`src/rtl/text_ram_arbiter_if.sv`:
```
// Bundle of the display, writer, clear and RAM signals around the text RAM arbiter.
// The arbiter takes the slave side; the environment drives the master side.
interface text_ram_arbiter_if #(
    parameter int ADDR_W = 11
);
    logic              disp_req;
    logic [ADDR_W-1:0] disp_addr;
    logic              disp_valid;
    logic [7:0]        disp_data;

    logic              wr_valid;
    logic [ADDR_W-1:0] wr_addr;
    logic [7:0]        wr_data;
    logic              wr_ready;

    logic              clr_start;
    logic              clr_busy;
    logic              clr_done;

    logic              mem_en;
    logic              mem_we;
    logic [ADDR_W-1:0] mem_addr;
    logic [7:0]        mem_wdata;
    logic [7:0]        mem_rdata;

    modport slave (
        input  disp_req, disp_addr, wr_valid, wr_addr, wr_data, clr_start, mem_rdata,
        output disp_valid, disp_data, wr_ready, clr_busy, clr_done,
        output mem_en, mem_we, mem_addr, mem_wdata
    );

    modport master (
        output disp_req, disp_addr, wr_valid, wr_addr, wr_data, clr_start, mem_rdata,
        input  disp_valid, disp_data, wr_ready, clr_busy, clr_done,
        input  mem_en, mem_we, mem_addr, mem_wdata
    );
endinterface

```
`src/rtl/text_ram_arbiter.sv`:
```
// Shares one single-port text RAM between the display fetcher, a full-screen clear
// engine and a character writer, in that priority order.
module text_ram_arbiter #(
    parameter int         ADDR_W = 11,
    parameter int         DEPTH  = 1200,
    parameter logic [7:0] FILL   = 8'h20
) (
    input logic            clk,
    input logic            rst,
    text_ram_arbiter_if.slave bus
);
    typedef enum logic {IDLE, CLEAR} state_t;

    localparam logic [ADDR_W-1:0] LAST_ADDR = ADDR_W'(DEPTH - 1);

    state_t            state;
    state_t            state_next;
    logic [ADDR_W-1:0] counter;
    logic              rd_pipe;
    logic              valid_q;
    logic [7:0]        data_q;
    logic              done_q;

    logic              clr_write;
    logic              clr_last;
    logic              ready;
    logic              en;
    logic              we;
    logic [ADDR_W-1:0] addr;
    logic [7:0]        wdata;

    // Display reads are never stalled; the clear only yields to them, and the
    // writer is refused whenever anything else might want the RAM this cycle.
    always_comb begin
        en         = 1'b0;
        we         = 1'b0;
        addr       = bus.disp_addr;
        wdata      = FILL;
        ready      = 1'b0;
        clr_write  = 1'b0;
        state_next = state;
        if (!rst) begin
            if (bus.disp_req) begin
                en = 1'b1;
            end else if (state == CLEAR) begin
                en        = 1'b1;
                we        = 1'b1;
                addr      = counter;
                clr_write = 1'b1;
            end else if (!bus.clr_start) begin
                ready = 1'b1;
                if (bus.wr_valid && (bus.wr_addr <= LAST_ADDR)) begin
                    en    = 1'b1;
                    we    = 1'b1;
                    addr  = bus.wr_addr;
                    wdata = bus.wr_data;
                end
            end
            if ((state == IDLE) && bus.clr_start) begin
                state_next = CLEAR;
            end else if (clr_write && (counter == LAST_ADDR)) begin
                state_next = IDLE;
            end
        end
    end

    assign clr_last = clr_write && (counter == LAST_ADDR);

    // Read data lands one cycle after the command and is registered once more,
    // so a fetch surfaces on disp_valid two cycles after its request.
    always_ff @(posedge clk) begin
        if (rst) begin
            state   <= IDLE;
            counter <= '0;
            rd_pipe <= 1'b0;
            valid_q <= 1'b0;
            data_q  <= 8'h00;
            done_q  <= 1'b0;
        end else begin
            state   <= state_next;
            rd_pipe <= bus.disp_req;
            valid_q <= rd_pipe;
            done_q  <= clr_last;
            if (rd_pipe) begin
                data_q <= bus.mem_rdata;
            end
            if (state == IDLE) begin
                counter <= '0;
            end else if (clr_write) begin
                counter <= counter + ADDR_W'(1);
            end
        end
    end

    assign bus.mem_en     = en;
    assign bus.mem_we     = we;
    assign bus.mem_addr   = addr;
    assign bus.mem_wdata  = wdata;
    assign bus.wr_ready   = ready;
    assign bus.disp_valid = valid_q && !rst;
    assign bus.disp_data  = rst ? 8'h00 : data_q;
    assign bus.clr_busy   = (state == CLEAR) && !rst;
    assign bus.clr_done   = done_q && !rst;
endmodule

```
`src/flat_wrapper.sv`:
```
// flat-port wrapper written by rule: the top's interface ports become plain ports
module text_ram_arbiter_flat 
#(
    parameter int         ADDR_W = 11,
    parameter int         DEPTH  = 1200,
    parameter logic [7:0] FILL   = 8'h20
)
  (clk, rst, bus_disp_req, bus_disp_addr, bus_wr_valid, bus_wr_addr, bus_wr_data, bus_clr_start, bus_mem_rdata, bus_disp_valid, bus_disp_data, bus_wr_ready, bus_clr_busy, bus_clr_done, bus_mem_en, bus_mem_we, bus_mem_addr, bus_mem_wdata);
  text_ram_arbiter_if #(.ADDR_W(ADDR_W)) bus_i ();
  input logic clk;
  input logic rst;
  input wire logic [$bits(bus_i.disp_req)-1:0] bus_disp_req;
  input wire logic [$bits(bus_i.disp_addr)-1:0] bus_disp_addr;
  input wire logic [$bits(bus_i.wr_valid)-1:0] bus_wr_valid;
  input wire logic [$bits(bus_i.wr_addr)-1:0] bus_wr_addr;
  input wire logic [$bits(bus_i.wr_data)-1:0] bus_wr_data;
  input wire logic [$bits(bus_i.clr_start)-1:0] bus_clr_start;
  input wire logic [$bits(bus_i.mem_rdata)-1:0] bus_mem_rdata;
  output wire logic [$bits(bus_i.disp_valid)-1:0] bus_disp_valid;
  output wire logic [$bits(bus_i.disp_data)-1:0] bus_disp_data;
  output wire logic [$bits(bus_i.wr_ready)-1:0] bus_wr_ready;
  output wire logic [$bits(bus_i.clr_busy)-1:0] bus_clr_busy;
  output wire logic [$bits(bus_i.clr_done)-1:0] bus_clr_done;
  output wire logic [$bits(bus_i.mem_en)-1:0] bus_mem_en;
  output wire logic [$bits(bus_i.mem_we)-1:0] bus_mem_we;
  output wire logic [$bits(bus_i.mem_addr)-1:0] bus_mem_addr;
  output wire logic [$bits(bus_i.mem_wdata)-1:0] bus_mem_wdata;
  assign bus_i.disp_req = bus_disp_req;
  assign bus_i.disp_addr = bus_disp_addr;
  assign bus_i.wr_valid = bus_wr_valid;
  assign bus_i.wr_addr = bus_wr_addr;
  assign bus_i.wr_data = bus_wr_data;
  assign bus_i.clr_start = bus_clr_start;
  assign bus_i.mem_rdata = bus_mem_rdata;
  assign bus_disp_valid = bus_i.disp_valid;
  assign bus_disp_data = bus_i.disp_data;
  assign bus_wr_ready = bus_i.wr_ready;
  assign bus_clr_busy = bus_i.clr_busy;
  assign bus_clr_done = bus_i.clr_done;
  assign bus_mem_en = bus_i.mem_en;
  assign bus_mem_we = bus_i.mem_we;
  assign bus_mem_addr = bus_i.mem_addr;
  assign bus_mem_wdata = bus_i.mem_wdata;
  text_ram_arbiter #(.ADDR_W(ADDR_W), .DEPTH(DEPTH), .FILL(FILL)) u_core (.clk(clk), .rst(rst), .bus(bus_i));
endmodule
```
`config.mk`:
```
export PLATFORM = ihp-sg13g2
export DESIGN_NAME = text_ram_arbiter_flat
export DESIGN_NICKNAME = d
export VERILOG_FILES = /design/src/rtl/text_ram_arbiter_if.sv /design/src/rtl/text_ram_arbiter.sv /design/src/flat_wrapper.sv
export SDC_FILE = /design/constraint.sdc
export NUM_CORES = 1
export LEC_CHECK = 0
export ABC_CLOCK_PERIOD_IN_PS = 850
export BUFFER_PORTS_ARGS = -buffer_cell sg13g2_buf_2
export CAP_MARGIN = 20
export CORE_AREA = 18 18 105 108
export CTS_BUF_LIST = sg13g2_buf_8
export CTS_CLUSTER_SIZE = 6
export DETAILED_ROUTE_END_ITERATION = 10
export DIE_AREA = 0 0 123 126
export GPL_TIMING_DRIVEN = 0
export PLACE_DENSITY = 0.71
export SYNTH_ARGS = -nofsm -noshare
export SYNTH_HDL_FRONTEND = slang
export SYNTH_SLANG_ARGS = --single-unit
```
`constraint.sdc`:
```
create_clock -name clk -period 0.85 [get_ports clk]
set_input_delay 0.0425 -clock clk [delete_from_list [all_inputs] [get_ports clk]]
set_output_delay 0.0425 -clock clk [all_outputs]
set_load 0.005 [all_outputs]
```
; ---- Word-level counts from Yosys, hierarchy flattened
; Index checks and enable logic that the tools add are counted.
[totals]
output_inout_bits = 33
word_cells = 48
romBits = 0
latch_bits = 0
register_bits = 23
mem_bits_rw = 0
mem_count = 0
input_bits = 43
[op_classes]
eq_ne = 1
bitwise = 1
multipliers = 0
n_lt_le_gt_ge = 1
n_mux = 28
reduce_logical = 10
shifts = 0
div = 0
n_addsub = 1
[ops]
columns = cell, n
row1 = 2-to-1 mux 11 bit, 5
row2 = 2-to-1 mux 8 bit, 6
row3 = 2-to-1 mux 1 bit, 17
row4 = adder 11 x 1 -> 11 bit (second input constant), 1
row5 = == test 11 bit (second input constant), 1
row6 = <= comparator 11 bit (second input constant), 1
row7 = logical AND 1 bit, 7
row8 = nonzero test 2 bit, 1
row9 = OR reduction 2 bit, 1
row10 = logical NOT 1 bit, 1
row11 = inverter 1 bit, 1

; ---- Longest topological paths before layout
; Gate-level depths: netlist of the first run.
[logic_depth]
ltp_word = 7
ltp_mapped = 6
ltp_nobuf = 4

; ---- Worst setup path before layout of the first run
; OpenSTA, ideal clock, no wires.
[synth_path]
kind = flip-flop to output port
from = register u_core.state
to = output port bus_mem_addr[6]
path_buffers = 1
setup_slack_ps = -52
t_required_ps = 808
stages_incl_launch_ff = 6
arrival_time_ps = 859
path_cell_list = dfrbpq_1 > nor4_2 > nand2_2 > a21oi_2 > buf_8 > a21o_1
[synth_via]
elab_chain_cells = 3
[synth_lines]
columns = item, line_no
row1 = from (decl), text_ram_arbiter.sv:16  ; state_t state;
row2 = from (signal assigned), text_ram_arbiter.sv:80  ; state <= state_next;
row3 = 2-to-1 mux 11 bit, text_ram_arbiter.sv:45  ; end else if (state == CLEAR) begin
row4 = 2-to-1 mux 11 bit, text_ram_arbiter.sv:43  ; if (bus.disp_req) begin
row5 = 2-to-1 mux 11 bit, text_ram_arbiter.sv:42  ; if (!rst) begin
row6 = to (decl), flat_wrapper.sv:26  ; output wire logic [$bits(bus_i.mem_addr)-1:0] bus_mem_addr;
; Every way passes these cells.

; ---- Final worst setup path of the first run
[layout_path]
from = register u_core.state
to = output port bus_mem_en
[layout_via]
elab_chain_cells = 3
[layout_lines]
columns = item, line_no
row1 = 2-to-1 mux 1 bit, text_ram_arbiter.sv:45
row2 = 2-to-1 mux 1 bit, text_ram_arbiter.sv:43
row3 = 2-to-1 mux 1 bit, text_ram_arbiter.sv:42
row4 = to (decl), flat_wrapper.sv:24  ; output wire logic [$bits(bus_i.mem_en)-1:0] bus_mem_en;
; Every way passes these cells.

==> results of run 1 <==
## logic make-up after synthesis
family / Yosys count
xor gates and xnor gates: 7
AOI/OAI and AO/OA: 38
and+or+nand+nor: 110
muxes: 7
other: 1
DFF: 23
buffers and inverters: 28
## cell usage in the layout, fill, tap and decap left out, drive strengths merged
cell    count
and3        2
nor3        9
nor2       14
and4        1
a22oi       1
xnor2       7
inv        20
o21ai      11
nand3       6
nand2      30
a21oi      12
and2        9
mux2        7
or2         3
nor4        2
buf       128
nand4       4
dfrbpq     23
a221oi      3
nor2b      14
nand3b      2
nand2b     11
tiehi      23
a21o       11
or3         3
## through the flow
stage | setup slack, ns | power [mW] | utilization | TNS, ns | cells
after global routing | -0.287 | 2.79 | 0.612 | -6.93 | 356
final | -0.227 | 2.70 | 0.612 | -5.20 | 356
after global placement | -0.223 | 1.85 | 0.505 | -4.14 | 310
after floorplan | -0.0172 | 1.70 | - | -0.0215 | 236
after CTS | -0.263 | 2.66 | 0.581 | -6.13 | 347
after detailed placement | -0.424 | 1.87 | 0.514 | -8.86 | 319
## routing by layer
layer / up-vias / GRT usage
Metal1: 993 / -
Metal2: 791 / 0.175
Metal3: 21 / 0.106
Metal4: 0 / 0
Metal5: - / 0
## sequential cells by signal, summed over array words and instances, names as in the netlist
| name | count |
|---|---|
| u_core.valid_q | 1 |
| u_core.counter | 11 |
| u_core.state | 1 |
| u_core.rd_pipe | 1 |
| u_core.done_q | 1 |
| u_core.data_q | 8 |
## timing repair
item	4_1_cts	5_1_grt
resized for setup	38	25
setup buffers	26	14
endpoints found under the setup margin	35	43
hold buffers	0	0
pin swaps	16	16
endpoints found under the hold margin	0	0
## path summary, 6_finish.rpt
kind | start | to | slack [ns] | depth (start not counted)
hold / removal | rst | u_core.data_q[0]$_SDFFE_PP0P_ | 0.01 | 2
hold reg to reg | u_core.data_q[3]$_SDFFE_PP0P_ | u_core.data_q[3]$_SDFFE_PP0P_ | 0.30 | 2
setup reg to reg | u_core.state$_SDFFE_PP0P_ | u_core.counter[8]$_SDFFE_PP0P_ | -0.13 | 8
setup / recovery | u_core.state$_SDFFE_PP0P_ | bus_mem_en | -0.23 | 9
## final cells by class
class / instances / area [µm²]
buffer: 11 / 172
clock buffer: 5 / 118
clock inverter: 3 / 16.3
fill: 394 / 2910
inverter: 17 / 99.8
multi-input combinational: 162 / 1700
sequential: 23 / 1140
tie: 23 / 167
timing repair buffer: 112 / 1190
## power groups by stage
stage	registers, mW	clock network [mW]	logic [mW]
global placement	1.52	0	0.329
finish	1.51	0.736	0.453
floorplan	1.52	0	0.177
CTS	1.51	0.747	0.405
global route	1.51	0.790	0.492
detailed placement	1.52	0	0.343
==> summary.md, run 1 <==
| Metric | Value |
|---|---|
| Worst path bufs/invs | 6 |
| Core Rows | 23 |
| Initial Util | 0.393 |
| Synth top area share | 0.382 |
| Drt pass-1 iters | 4 |
| CP dominant cell by count | buf_8 |
| Cell Chain, Critical Path | buf_8 -> buf_2 -> inv_2 -> buf_8 -> buf_8 -> a22oi_1 -> nand2_2 -> a21oi_2 -> buf_2 |
| Switching share of power | 0.183 |
| Wire length of the first global-routing pass | 11800 µm |
| Post-Route WL | 7950 µm |
| Design Area, Final | 0.00460 mm² |
| Core Region | 0.00751 mm² |
| Placed Area | 0.00386 mm² |
| Clock tree buffer depth | 2 |
| Worst Hold Class | input port to flip-flop |
| Clock latency on the worst-skew pair | 0.14 ns |
| Tot GR Track Use | 0.0678 |
| Max FO, Critical Path | 8 |
| Syn. warnings | 1 |
| Count leader, synth | nand2_1 |
| Slew @ Worst Pin | 0.181 ns |
| Max-fanout violation count | 0 |
| Sw Pwr | 0.495 mW |
| Syn Std Cell Area | 0.00295 mm² |
| DIE AREA | 0.0155 mm² |
| Area contributors post-synth | dfrbpq_1, nand2_1, a21o_1 |
| Final #Nets | 398 |
| # H-tree levels | 2 |
| Hold_ws | 0.0101 ns |
| Area share of xor/xnor cells in the synthesized design | 0.0344 |
| Max layer used | Metal4 |
| P&R area growth vs syn | 55.8% |
| Failing checks | setup timing |
| Peak supply drop | 0.00471 V |
| Hold Fails Final Rpt | 0 |
| TritonCTS clock tree | built |
| Mapped Avg Cell Area | 13.8 µm² |
| Max-cap check violation count | 0 |
| Crit path max-delay cell type | dfrbpq_2 |
| Routed wl Metal3 | 3530 µm |
| Max Fclk | 0.928 GHz |
| Distinct cells, synth | 30 |
| WL Metal4 | 84 µm |
| N_taps | 0 |
| Clock transition at path regs | 0.03 ns |
| GRT Residual Overflow | 0 |
| CP Class | flip-flop to output pin |
| Maximum number of pins on one net before global-route repair | 9 |
| RSZ-0062 raised after global routing | yes |
| Power Density | 587 mW/mm² |
| CP peak stage delay | 0.20 ns |
| Vias | 1805 |
| Worst setup SP type | flip-flop |
| Layout Skew | 0.00385 ns |
| Sequential-to-total area share from yosys stat | 0.382 |
| ANT cells | 0 |
| Run status | finished with violations |
| WL Metal2 | 4340 µm |
| Tmin final | 1.08 ns |
| Comb power frac | 0.168 |
| Leakage | 217 nW |
| Antenna violations before repair | 0 |
| 1st-iter DRT viols | 124 |
| GPL Wtd Cong | 0.589 |
| # setup viols final | 35 |
| Die X-Extent | 123 µm |
| Remaining DRCs | 0 |
| Simple-gate area share of the yosys netlist | 0.330 |
| Synthesized flop and latch total | 23 |
| Share of cells above drive strength 1 | 0.376 |
| Largest family of logic cells by synthesized area | simple AND/OR/NAND/NOR gates |
| Most frequent cells after synthesis | nand2_1, dfrbpq_1, inv_1 |
| CP Data Arrival Time | 1.03 ns |
| Via count of the first global-routing pass | 1814 |
| Pint | 2.20 mW |
| Hpwl dp | 5990 µm |
| Clock Sinks | 23 |
| Seq pwr share | 0.559 |
| Num CTS Buffers | 5 |
| Die height | 126 µm |
| CTS root buf | buf_8 |
| IO buf count | 74 |
| Final count of pins violating max slew | 0 |
| Crit. End Element | output pin |
| Synth Instances | 214 |
| Post-DR vias/cell | 5.07 |
| Multiplexer share of the synthesized area | 0.0430 |
| Relative slew slack | 0.928 |
| Area leader, netlist | dfrbpq_1 |
| Antenna Violating Nets Remaining | 0 |
| Routed length per placed instance | 22.3 µm |
| Top delay family on crit path | buffers and inverters |
| IO Count | 76 |
| Clock power share | 0.273 |
| Complex-gate fraction of the synthesized area | 0.138 |
| Min setup slack post-route | -0.227 ns |
| Top FF cell, synth | dfrbpq_1 |
| Tcrit/Tclk final | 1.27 |
| Critical Path RT | 0.81 ns |
No activity file was read; power rests on OpenSTA's default activity.
==> run 2: changes to the inputs <==
CORE_AREA = 18 18 108 111   (was 18 18 105 108)
DIE_AREA = 0 0 126 129   (was 0 0 123 126)
PLACE_DENSITY = 0.67   (was 0.71)
==> summary.md, run 2 (synthesis gave the netlist of run 1 again) <==
| Metric | Value |
|---|---|
| Run status | finished with violations |
| Failing checks | setup timing |
| Min setup slack post-route | -0.290 ns |
| ANT cells | 0 |
| Hpwl dp | 6010 µm |
| # H-tree levels | 2 |
| Max-cap check violation count | 0 |
| Max FFs per register | 11 |
| Worst Hold Class | input port to flip-flop |
| Post-Route WL | 8440 µm |
| Layout Skew | 0.00192 ns |
| Die height | 129 µm |
| Power Density | 573 mW/mm² |
| CP peak stage delay | 0.19 ns |
| IO Count | 76 |
| Final count of pins violating max slew | 0 |
| Leakage | 251 nW |
| Crit. End Element | output pin |
| Clock Sinks | 23 |
| CP Data Arrival Time | 1.10 ns |
| RSZ-0062 raised after global routing | yes |
| CP startpoint | u_core.state$_SDFFE_PP0P_ |
| Most flops, register | u_core.counter |
| R2R cell count | 8 |
| CTS root buf | buf_8 |
| Via count of the first global-routing pass | 1788 |
| Tcrit/Tclk final | 1.34 |
| Tmin final | 1.14 ns |
| Num CTS Buffers | 5 |
| RR Startpoint | u_core.state$_SDFFE_PP0P_ |
| Antenna Violating Nets Remaining | 0 |
| TritonCTS clock tree | built |
| DIE AREA | 0.0163 mm² |
| Overall Power | 2.73 mW |
| Most common cell after layout, fill and taps aside | buf_2 |
| Share of cells above drive strength 1 | 0.385 |
| Max-fanout violation count | 0 |
| 1st-iter DRT viols | 192 |
| Core Rows | 24 |
| Core Region | 0.00814 mm² |
| Hold Fails Final Rpt | 0 |
| Crit path max-delay cell type | dfrbpq_2 |
| Final #Nets | 395 |
| DP Worst Slack | -0.420 ns |
| CP Capture Point | bus_mem_addr[0] |
| Remaining DRCs | 0 |
| GRT Residual Overflow | 0 |
| Worst setup SP type | flip-flop |
| Post-DR vias/cell | 5.22 |
| Relative slew slack | 0.910 |
| Clock transition at path regs | 0.03 ns |
| N_taps | 0 |
| Initial Util | 0.363 |
| Peak supply drop | 0.00801 V |
| Die X-Extent | 126 µm |
| Maximum number of pins on one net before global-route repair | 9 |
| Max FO, Critical Path | 6 |
| Cell Chain, Critical Path | nor4_2 -> nand2_2 -> a21oi_2 -> buf_8 -> buf_16 -> a221oi_1 -> buf_2 |
| Clock tree buffer depth | 2 |
| Most frequent cells in the layout | buf_2, nand2_1, tiehi, buf_1, inv_1 |
| Tot GR Track Use | 0.0675 |
| Critical Path RT | 0.81 ns |
| Clock latency on the worst-skew pair | 0.14 ns |
| Drt pass-1 iters | 4 |
| Vias | 1841 |
| IO buf count | 74 |
| Slew @ Worst Pin | 0.225 ns |
| Top Registers | u_core.counter x11, u_core.data_q x8 |
| Wire length of the first global-routing pass | 12000 µm |
| Routed length per placed instance | 23.9 µm |
| Antenna violations before repair | 0 |
| P&R area growth vs syn | 61.3% |
| # setup viols final | 35 |
| GPL Wtd Cong | 0.490 |
| Minimum setup slack among reg-to-reg paths | -0.15 ns |
| CP Class | flip-flop to output pin |
| RR Endpoint | u_core.counter[9]$_SDFFE_PP0P_ |
| Max Fclk | 0.877 GHz |
run 2: final cells by class:
type | count | area [µm²]
plain buffers | 11 | 209
clock buffers | 5 | 118
clock inverters | 3 | 16.3
fillers | 446 | 3380
inverters | 17 | 107
multi-input cells | 162 | 1710
flip-flops and latches | 23 | 1140
tie cells | 23 | 167
repair buffers | 109 | 1300
run 2: worst min path at each step:
stage / start / end / slack, ns / depth (start not counted)
after floorplan: bus_clr_start / bus_wr_ready / 0.12 / 1
after global placement: rst / u_core.data_q[0]$_SDFFE_PP0P_ / 0.17 / 2
after detailed placement: rst / u_core.data_q[0]$_SDFFE_PP0P_ / 0.16 / 2
after CTS: rst / u_core.data_q[0]$_SDFFE_PP0P_ / 0.003 / 2
after global routing: rst / u_core.data_q[0]$_SDFFE_PP0P_ / 0.00009 / 2
final: rst / u_core.data_q[0]$_SDFFE_PP0P_ / 0.01 / 2
run 2: critical path: cells and delay by family, from the launching register on:
family / cells / cell delay [ns]
buffers and inverters: 3 / 0.30
AND/OR/NAND/NOR: 2 / 0.25
flip-flops: 1 / 0.19
AO/OA/AOI/OAI: 2 / 0.22
run 2: timing repair:
item	4_1_cts	5_1_grt
setup buffers	26	11
endpoints found under the setup margin	35	43
gates cloned	0	0
pin swaps	20	21
resized for setup	41	32
hold endpoints to repair	0	0
hold buffers	0	0
run 2: power breakdown:
group / internal [mW] / switching, mW
clock network: 0.444 / 0.271
logic: 0.295 / 0.206
registers: 1.50 / 0.0115
run 2: stage by stage:
step | util | instance area, µm² | hold slack (ns) | setup TNS [ns] | std cells
after floorplan | - | 3120 | 0.119 | -0.0215 | 236
after global placement | 0.466 | 3790 | 0.173 | -3.74 | 310
after detailed placement | 0.474 | 3860 | 0.156 | -8.49 | 319
after CTS | 0.539 | 4390 | 0.00343 | -6.56 | 348
after global routing | 0.585 | 4760 | 0.0000893 | -7.46 | 353
final | 0.585 | 4760 | 0.00952 | -5.95 | 353
run 2: layer usage:
layer   vias up  GRT usage  wire length (µm)
Metal5        -          0                 0
Metal4        0          0               240
Metal3       41     0.0969              3410
Metal2      818      0.186              4790
Metal1      982          -                 -
==> run 3: changes to the inputs <==
CORE_AREA = 20 20 110 113   (was 18 18 108 111)
DIE_AREA = 0 0 130 133   (was 0 0 126 129)
RECOVER_POWER = 50   (was unset)
==> summary.md, run 3 (synthesis gave the netlist of run 1 again) <==
| Metric | Value |
|---|---|
| Wire length of the first global-routing pass | 11900 µm |
| GRT Residual Overflow | 0 |
| N_taps | 0 |
| # H-tree levels | 2 |
| Tmin final | 1.08 ns |
| Hold_ws | 0.00473 ns |
| CP Class | flip-flop to output pin |
| Remaining DRCs | 0 |
| Max FO, Critical Path | 5 |
| Most flops, register | u_core.counter |
| Num CTS Buffers | 5 |
| Post-Route WL | 7840 µm |
| Clock tree buffer depth | 2 |
| Util after Layout | 0.579 |
| Worst Hold Class | input port to flip-flop |
| Clock Sinks | 23 |
| Worst setup SP type | flip-flop |
| Initial Util | 0.378 |
| Clock latency on the worst-skew pair | 0.14 ns |
| Area occupied by registers | 0.00114 mm² |
| Die height | 133 µm |
| Layout Skew | 0.00423 ns |
| GPL Wtd Cong | 0.619 |
| Max-cap check violation count | 0 |
| Share of cells above drive strength 1 | 0.357 |
| CTS root buf | buf_8 |
| Min setup slack post-route | -0.230 ns |
| Multi-input gate area | 0.00167 mm² |
| Max FFs per register | 11 |
| Antenna Violating Nets Remaining | 0 |
| Final #Nets | 398 |
| Antenna violations before repair | 0 |
| Dpl cells | 319 |
| Run status | finished with violations |
| Leakage | 232 nW |
| Core Rows | 23 |
| Power Density | 589 mW/mm² |
| Crit. End Element | output pin |
| IO buf count | 74 |
| DIE AREA | 0.0173 mm² |
| Via count of the first global-routing pass | 1866 |
| Peak supply drop | 0.00979 V |
| Critical Path RT | 0.81 ns |
| Die X-Extent | 130 µm |
| Final Instance Count excl. Fillers | 356 |
| Drt pass-1 iters | 4 |
| Top Registers | u_core.counter x11, u_core.data_q x8 |
| Failing checks | setup timing |
| Hpwl dp | 6040 µm |
| 1st-iter DRT viols | 110 |
| TritonCTS clock tree | built |
| Slew @ Worst Pin | 0.184 ns |
| Filler cells | 450 |
| Core Region | 0.00780 mm² |
| P&R area growth vs syn | 53.1% |
| Final count of pins violating max slew | 0 |
| # setup viols final | 35 |
| Tot GR Track Use | 0.0613 |
| CP Data Arrival Time | 1.04 ns |
| Max-fanout violation count | 0 |
| Most frequent cells in the layout | buf_2, nand2_1, buf_1, tiehi, inv_1 |
| IO Count | 76 |
| RSZ-0062 raised after global routing | yes |
| ANT cells | 0 |
| Post-DR vias/cell | 5.16 |
| Vias | 1836 |
| Relative slew slack | 0.926 |
| Hold Fails Final Rpt | 0 |
| Tcrit/Tclk final | 1.27 |
| Most common cell after layout, fill and taps aside | buf_2 |
| Routed length per placed instance | 22.0 µm |
| Clock transition at path regs | 0.03 ns |
| Max Fclk | 0.926 GHz |
| Maximum number of pins on one net before global-route repair | 9 |
[run 3: cell type report]
| cell class | count | share of cell area |
|---|---|---|
| tie cells | 23 | 0.0369 |
| flip-flops and latches | 23 | 0.253 |
| clock buffers | 5 | 0.0261 |
| clock inverters | 3 | 0.00361 |
| plain buffers | 11 | 0.0333 |
| multi-input cells | 162 | 0.369 |
| repair buffers | 112 | 0.258 |
| inverters | 17 | 0.0209 |
[run 3: worst paths after layout]
path	start	to	slack, ns	cells past startpoint
max	u_core.state$_SDFFE_PP0P_	bus_mem_addr[5]	-0.23	7
min	rst	u_core.data_q[0]$_SDFFE_PP0P_	0.005	2
max reg2reg	u_core.state$_SDFFE_PP0P_	u_core.counter[10]$_SDFFE_PP0P_	-0.17	8
min reg2reg	u_core.data_q[0]$_SDFFE_PP0P_	u_core.data_q[0]$_SDFFE_PP0P_	0.30	2
[run 3: what timing repair did]
action / in CTS / in global routing
gates resized for setup: 40 / 13
hold buffers: 0 / 0
pin swaps: 16 / 11
setup endpoints to repair: 35 / 43
setup buffers: 27 / 9
[run 3: critical path, stage by stage (launching register included)]
cell	delay (ns)
dfrbpq_2	0.18
nor4_2	0.14
nand2_2	0.09
a21oi_2	0.12
buf_8	0.12
buf_8	0.07
a21o_1	0.10
buf_2	0.08
[run 3: layer usage]
| layer | GRT usage | wire length, µm | up-vias |
|---|---|---|---|
| Metal5 | 0 | 0 | - |
| Metal4 | 0 | 139 | 0 |
| Metal3 | 0.0970 | 3610 | 27 |
| Metal2 | 0.157 | 4100 | 820 |
| Metal1 | - | - | 989 |
[run 3: power breakdown]
| part | internal (mW) | switching (mW) |
|---|---|---|
| logic | 0.238 | 0.185 |
| registers | 1.50 | 0.00983 |
| clock network | 0.445 | 0.286 |
[run 3: through the flow]
stage | power (mW) | worst slack (ns) | TNS [ns] | area (µm²)
floorplan | 1.70 | -0.0172 | -0.0215 | 3120
global placement | 1.85 | -0.211 | -4.05 | 3790
detailed placement | 1.87 | -0.415 | -9.04 | 3860
global route | 2.75 | -0.318 | -8.13 | 4520
finish | 2.66 | -0.230 | -5.53 | 4520
CTS | 2.66 | -0.283 | -6.93 | 4420
